### config.mk
export PLATFORM = ihp-sg13g2
export DESIGN_NAME = pairing_host_ctrl
export DESIGN_NICKNAME = d
export VERILOG_FILES = /design/src/rtl/pairing_host_ctrl.sv
export SDC_FILE = /design/constraint.sdc
export NUM_CORES = 2
export LEC_CHECK = 0
export BUFFER_PORTS_ARGS = -buffer_cell sg13g2_buf_2
export CORE_MARGIN = 24
export CORE_UTILIZATION = 55
export CTS_BUF_LIST = sg13g2_buf_2 sg13g2_buf_4 sg13g2_buf_8
export DETAILED_ROUTE_END_ITERATION = 10
export PLACE_DENSITY = 0.81
export SLEW_MARGIN = 20
export SYNTH_ARGS = -nofsm -noshare
export SYNTH_HDL_FRONTEND = slang
export SYNTH_SLANG_ARGS = --single-unit
### constraint.sdc
create_clock -name clk -period 3.5 [get_ports clk]
set_input_delay 0.7 -clock clk [delete_from_list [all_inputs] [get_ports clk]]
set_output_delay 0.7 -clock clk [all_outputs]
set_load 0.02 [all_outputs]
### src/rtl/pairing_host_ctrl.sv
// Host sequencer for one pairing core: loads operands, kicks the core,
// waits for completion, then streams a result window back out.
// Ports: cmd_* command (latched on start), in_* operand stream, out_* result
// stream, core_* pairing core external port and status, idle/done/err_tmo.
module pairing_host_ctrl #(
  parameter int ADDR_W = 10,
  parameter int DATA_W = 304,
  parameter int RD_LAT = 2,
  parameter int FIFO_D = 4,
  parameter int TMO_W  = 24
) (
  input  logic              clk,
  input  logic              rstn,
  input  logic              start,
  input  logic [3:0]        cmd_func,
  input  logic [ADDR_W-1:0] cmd_in_base,
  input  logic [ADDR_W-1:0] cmd_out_base,
  input  logic [ADDR_W-1:0] cmd_n_in,
  input  logic [ADDR_W-1:0] cmd_n_out,
  input  logic [TMO_W-1:0]  cmd_tmo,
  input  logic              in_valid,
  output logic              in_ready,
  input  logic [DATA_W-1:0] in_data,
  output logic              out_valid,
  input  logic              out_ready,
  output logic [DATA_W-1:0] out_data,
  output logic              out_last,
  output logic              core_run,
  output logic [3:0]        core_n_func,
  output logic              core_extin_en,
  output logic [ADDR_W-1:0] core_extin_addr,
  output logic [DATA_W-1:0] core_extin_data,
  output logic [ADDR_W-1:0] core_extout_addr,
  input  logic [DATA_W-1:0] core_extout_data,
  input  logic              core_busy,
  input  logic              core_endflag,
  output logic              idle,
  output logic              done,
  output logic              err_tmo
);

  localparam int CW = $clog2(FIFO_D + 1);
  localparam int PW = (FIFO_D > 1) ? $clog2(FIFO_D) : 1;
  localparam logic [CW:0] FDEPTH = FIFO_D[CW:0];

  typedef enum logic [2:0] {
    S_IDLE, S_LOAD, S_KICK, S_WAITB, S_RUN, S_DRAIN, S_FIN
  } state_t;

  state_t state;

  logic [3:0]        func_q;
  logic [ADDR_W-1:0] in_base_q, out_base_q;
  logic [ADDR_W-1:0] n_in_q, n_out_q;
  logic [TMO_W-1:0]  tmo_q, tcnt;
  logic [ADDR_W-1:0] k, j, ck, pc, addr_q;
  logic [RD_LAT-1:0] vsr;
  logic [CW-1:0]     fcnt;
  logic [PW-1:0]     wp, rp;
  logic              err_q;
  logic [DATA_W:0]   mem [FIFO_D];

  function automatic logic [CW-1:0] ones(input logic [RD_LAT-1:0] v);
    logic [CW-1:0] s;
    s = '0;
    for (int i = 0; i < RD_LAT; i++) s = s + CW'(v[i]);
    return s;
  endfunction

  logic [CW-1:0]     inflight;
  logic [CW:0]       credit;
  logic              issue, push, pop, tmo_hit, wr_last;
  logic [ADDR_W-1:0] rd_addr;
  state_t            after_run;

  // Reads are only issued while the FIFO can absorb every in-flight word.
  assign inflight  = ones(vsr);
  assign credit    = {1'b0, fcnt} + {1'b0, inflight};
  assign issue     = (state == S_DRAIN) && (j < n_out_q)
                   && (credit < FDEPTH);
  assign rd_addr   = out_base_q + j;
  assign push      = vsr[RD_LAT-1];
  assign pop       = out_valid & out_ready;
  assign wr_last   = (ck == n_out_q - ADDR_W'(1));
  assign tmo_hit   = (tmo_q != '0) && (tcnt >= tmo_q - TMO_W'(1));
  assign after_run = (n_out_q == '0) ? S_FIN : S_DRAIN;

  assign in_ready         = (state == S_LOAD);
  assign core_extin_en    = in_valid & in_ready;
  assign core_extin_addr  = in_ready ? in_base_q + k : '0;
  assign core_extin_data  = core_extin_en ? in_data : '0;
  assign core_extout_addr = issue ? rd_addr : addr_q;
  assign core_run         = (state == S_KICK);
  assign core_n_func      = func_q;
  assign idle             = (state == S_IDLE);
  assign done             = (state == S_FIN);
  assign err_tmo          = err_q;

  assign out_valid = (fcnt != '0);
  assign out_data  = out_valid ? mem[rp][DATA_W-1:0] : '0;
  assign out_last  = out_valid & mem[rp][DATA_W];

  always_ff @(posedge clk) begin
    if (push) mem[wp] <= {wr_last, core_extout_data};
  end

  always_ff @(posedge clk or negedge rstn) begin
    if (!rstn) begin
      state      <= S_IDLE;
      func_q     <= '0;
      in_base_q  <= '0;
      out_base_q <= '0;
      n_in_q     <= '0;
      n_out_q    <= '0;
      tmo_q      <= '0;
      tcnt       <= '0;
      k          <= '0;
      j          <= '0;
      ck         <= '0;
      pc         <= '0;
      addr_q     <= '0;
      vsr        <= '0;
      fcnt       <= '0;
      wp         <= '0;
      rp         <= '0;
      err_q      <= 1'b0;
    end else begin
      vsr  <= (vsr << 1) | RD_LAT'(issue);
      fcnt <= fcnt + CW'(push) - CW'(pop);
      if (issue) begin
        addr_q <= rd_addr;
        j      <= j + ADDR_W'(1);
      end
      if (push) begin
        wp <= (wp == PW'(FIFO_D - 1)) ? '0 : wp + PW'(1);
        ck <= ck + ADDR_W'(1);
      end
      if (pop) begin
        rp <= (rp == PW'(FIFO_D - 1)) ? '0 : rp + PW'(1);
        pc <= pc + ADDR_W'(1);
      end
      unique case (state)
        S_IDLE: if (start) begin
          func_q     <= cmd_func;
          in_base_q  <= cmd_in_base;
          out_base_q <= cmd_out_base;
          n_in_q     <= cmd_n_in;
          n_out_q    <= cmd_n_out;
          tmo_q      <= cmd_tmo;
          tcnt       <= '0;
          k          <= '0;
          j          <= '0;
          ck         <= '0;
          pc         <= '0;
          err_q      <= 1'b0;
          state      <= (cmd_n_in != '0) ? S_LOAD : S_KICK;
        end
        S_LOAD: if (in_valid) begin
          k <= k + ADDR_W'(1);
          if (k == n_in_q - ADDR_W'(1)) state <= S_KICK;
        end
        S_KICK: begin
          tcnt  <= tcnt + TMO_W'(1);
          state <= S_WAITB;
        end
        S_WAITB: begin
          tcnt <= tcnt + TMO_W'(1);
          if (core_busy && core_endflag) state <= after_run;
          else if (core_busy) state <= S_RUN;
          else if (tmo_hit) begin
            err_q <= 1'b1;
            state <= S_FIN;
          end
        end
        S_RUN: begin
          tcnt <= tcnt + TMO_W'(1);
          if (core_endflag || !core_busy) state <= after_run;
          else if (tmo_hit) begin
            err_q <= 1'b1;
            state <= S_FIN;
          end
        end
        S_DRAIN: if (pop && pc == n_out_q - ADDR_W'(1)) state <= S_FIN;
        S_FIN: state <= S_IDLE;
        default: state <= S_IDLE;
      endcase
    end
  end

endmodule

==> summary.md <==
| Metric | Value |
|---|---|
| H-tree levels | 5 |
| Peak supply drop | 0.00752 V |
| XOR/XNOR Fraction of Synth Area | 0.0137 |
| Vias per std cell | 6.07 |
| Metal2 Wirelength | 171000 µm |
| Status | finished with violations |
| Share of layout cells above drive strength 1 | 0.209 |
| Global-route wire length before repair | 457000 µm |
| Metal4 global-route usage | 0.0249 |
| Die Height | 515 µm |
| Yosys warns | 1 |
| Max transition margin | 0.677 |
| Final number of setup-violating endpoints | 0 |
| Grt total ovfl | 0 |
| Register area share after synthesis | 0.561 |
| Core Rows | 122 |
| Clock Latency Late Sink | 0.48 ns |
| Antenna violations before repair | 32 |
| Final net count | 8446 |
| Peak Freq | 0.315 GHz |
| Compound-Gate Fraction of Synth Area | 0.0196 |
| Initial Utilization | 0.557 |
| Largest family of logic cells by synthesized area | multiplexers |
| GRT busiest layer | Metal2 |
| Netlist cell types | 35 |
| Metal4 Wirelength | 19500 µm |
| Final wirelength | 334000 µm |
| Root Buffer | buf_8 |
| Pre-antenna DRT Iters | 7 |
| Minimum clock period | 3.18 ns |
| Crit Path Class | flop to primary output |
| Non-filler cells, final | 7780 |
| Fin. Hold Viols | 0 |
| Synthesized instance count | 4935 |
| DR WL/cell | 42.9 µm |
| Setup_tns | 0 ns |
| Required time of the critical path | 2.80 ns |
| Lkg Pwr | 5350 nW |
| Worst min path class | flop to flop |
| Worst EP arrival | 2.48 ns |
| # IOs | 1323 |
| Synthesized area | 120000 µm² |
| Area growth from synthesis to layout | 22.4% |
| Deepest clock path buffer count | 4 |
| Mux cell area share after synthesis | 0.290 |
| CP startpoint kind | flop |
| Number of routed nets with antenna violations | 0 |
| Port buffer count | 1322 |
| Mean Syn Cell Area | 24.3 µm² |
| DR WL Metal3 | 142000 µm |
| Ys flop type | dfrbpq_1 |
| Clock-pin transition on the worst setup and hold timing paths | 0.03 ns |
| Vias in the first global route | 50400 |
| Unrepaired setup endpoints after global routing | false |
| # clock sinks | 1375 |
| Metal3 usage | 0.242 |
| Failing checks | max-fanout violations |
| Yosys reg bits | 1375 |
| Num CTS Buffers | 222 |
| Final HPWL DP | 283000 µm |
| Worst hold slack | 0.210 ns |
| Slew Viols, Final | 0 |
| Max-cap violations | 0 |
| Number of well taps | 0 |
| Clock Skew | 0.0153 ns |
| DR vias | 47200 |
| Simple-gate area share of the yosys netlist | 0.0825 |
| Pwr/cell area | 437 nW/µm² |
| RePlAce Congestion | 0.755 |
| Placed cell count | 7539 |
| Fin crit share | 0.908 |
| Global Route Usage Sum | 0.157 |
| CP max FO | 6 |
| Final core occ | 0.682 |
| Starting DRC count in detailed routing | 2884 |
| Global Route Metal2 Usage | 0.374 |
| Area of the die | 265000 µm² |
| Core area | 215000 µm² |
| Worst-Margin Slew | 0.811 ns |
| Die W | 515 µm |
| # DRC | 0 |
| Crit end category | primary output |
| Largest net degree at the start of global routing | 17 |
| Max-fanout violation count | 1 |
| TritonCTS clock tree | built |
## area by class of cell
class	instances	area (µm²)
Tie cell	1220	8850
Multi-Input combinational cell	3038	48800
Timing Repair Buffer	1848	16000
Inverter	58	319
Sequential cell	1375	67400
Clock buffer	235	5540
Antenna cell	3	16.3
Clock inverter	3	30.8
Fill cell	9459	68500
## worst paths after layout
path | startpoint | end | slack (ns) | cells past startpoint
setup / recovery | j[0]$_DFF_PN0_ | core_extout_addr[8] | 0.32 | 11
hold / removal | vsr[0]$_DFF_PN0_ | vsr[1]$_DFF_PN0_ | 0.21 | 0
setup reg to reg | vsr[1]$_DFF_PN0_ | mem[0][207]$_DFFE_PP_ | 0.93 | 8
hold reg to reg | vsr[0]$_DFF_PN0_ | vsr[1]$_DFF_PN0_ | 0.21 | 0
max in group asynchronous | rstn | addr_q[4]$_DFF_PN0_ | 2.22 | 4
min in group asynchronous | rstn | tcnt[5]$_DFFE_PN0P_ | 0.49 | 1
## worst max-delay path, stage by stage, from the launching register on
cell and delay (ns):
dfrbpq_1 0.26, a21o_1 0.14, a21oi_1 0.09, a21oi_1 0.28
a221oi_1 0.18, nor4_2 0.29, or2_1 0.15, a21oi_1 0.11
a21oi_1 0.12, xnor2_1 0.09, o21ai_1 0.12, buf_2 0.18
## sequential cells by signal, indices dropped and copies added (netlist names)
name and cells:
addr_q 10, ck 10, core_n_func 4, err_tmo 1, fcnt 3, in_base_q 10
j 10, k 10, mem 1220, n_in_q 10, n_out_q 10, out_base_q 10
pc 10, rp 2, state 3, tcnt 24, tmo_q 24, vsr 2
wp 2
## power by group
group	switching [mW]	internal, mW
sequential	2.94	31.5
clock	3.96	4.95
combinational	9.57	11.2
## cells in the final DEF, fill, tap and decap left out, drive strengths merged, types with 24 or more instances in the layout
cell type,n
buf,2083
dfrbpq,1375
mux2,1281
tiehi,1220
and2,624
mux4,305
o21ai,120
nand2,119
nor2,110
xnor2,73
a21oi,61
inv,61
nand3,55
nor3,41
xor2,40
nor2b,33
nor4,26
nand2b,24
## synth_stat cells (all sizes together) (12+ instances only)
master / count / share of area
nand2b: 24 / 0.0018
dfrbpq: 1375 / 0.56
mux2: 1281 / 0.19
xor2: 40 / 0.0048
nand3: 55 / 0.0042
nor2: 110 / 0.0067
nand2: 119 / 0.0072
a221oi: 20 / 0.0024
nand4: 17 / 0.0015
a21oi: 61 / 0.0047
and2: 624 / 0.047
nor2b: 33 / 0.0025
a22oi: 18 / 0.0016
or4: 12 / 0.0015
o21ai: 120 / 0.0091
nor4: 26 / 0.0028
mux4: 305 / 0.097
inv: 58 / 0.0026
buf: 463 / 0.030
or2: 14 / 0.0011
nor3: 41 / 0.0032
xnor2: 73 / 0.0088
a21o: 17 / 0.0018
## layer usage
layer | vias to the layer above | share of wire
Metal3 | 1235 | 0.43
Metal5 | - | 0.0032
Metal2 | 22600 | 0.51
Metal4 | 70 | 0.058
Metal1 | 23400 | -
## repair_timing
| action | 4_1_cts | 5_1_grt |
|---|---|---|
| endpoints found under the setup margin | 0 | 19 |
| gates resized for setup | 0 | 1 |
| setup buffers | 0 | 0 |
| hold buffers | 0 | 0 |
## cell families after synthesis
kind of cell,after synthesis
multiplexers,1586
buffers and inverters,521
XOR/XNOR,113
AO/OA/AOI/OAI,236
AND/OR/NAND/NOR,1103
other,1
flip-flops,1375
## per-stage QoR
stage / cell area, µm² / power [mW] / setup WS, ns
after CTS: 147000 / 64.1 / 0.188
after floorplan: 129000 / 48.1 / 1.18
after global routing: 147000 / 66.5 / 0.00958
final: 147000 / 64.1 / 0.321
after detailed placement: 141000 / 55.2 / 0.742
after global placement: 141000 / 54.6 / 0.766
Power figures use the tool's default switching activity.
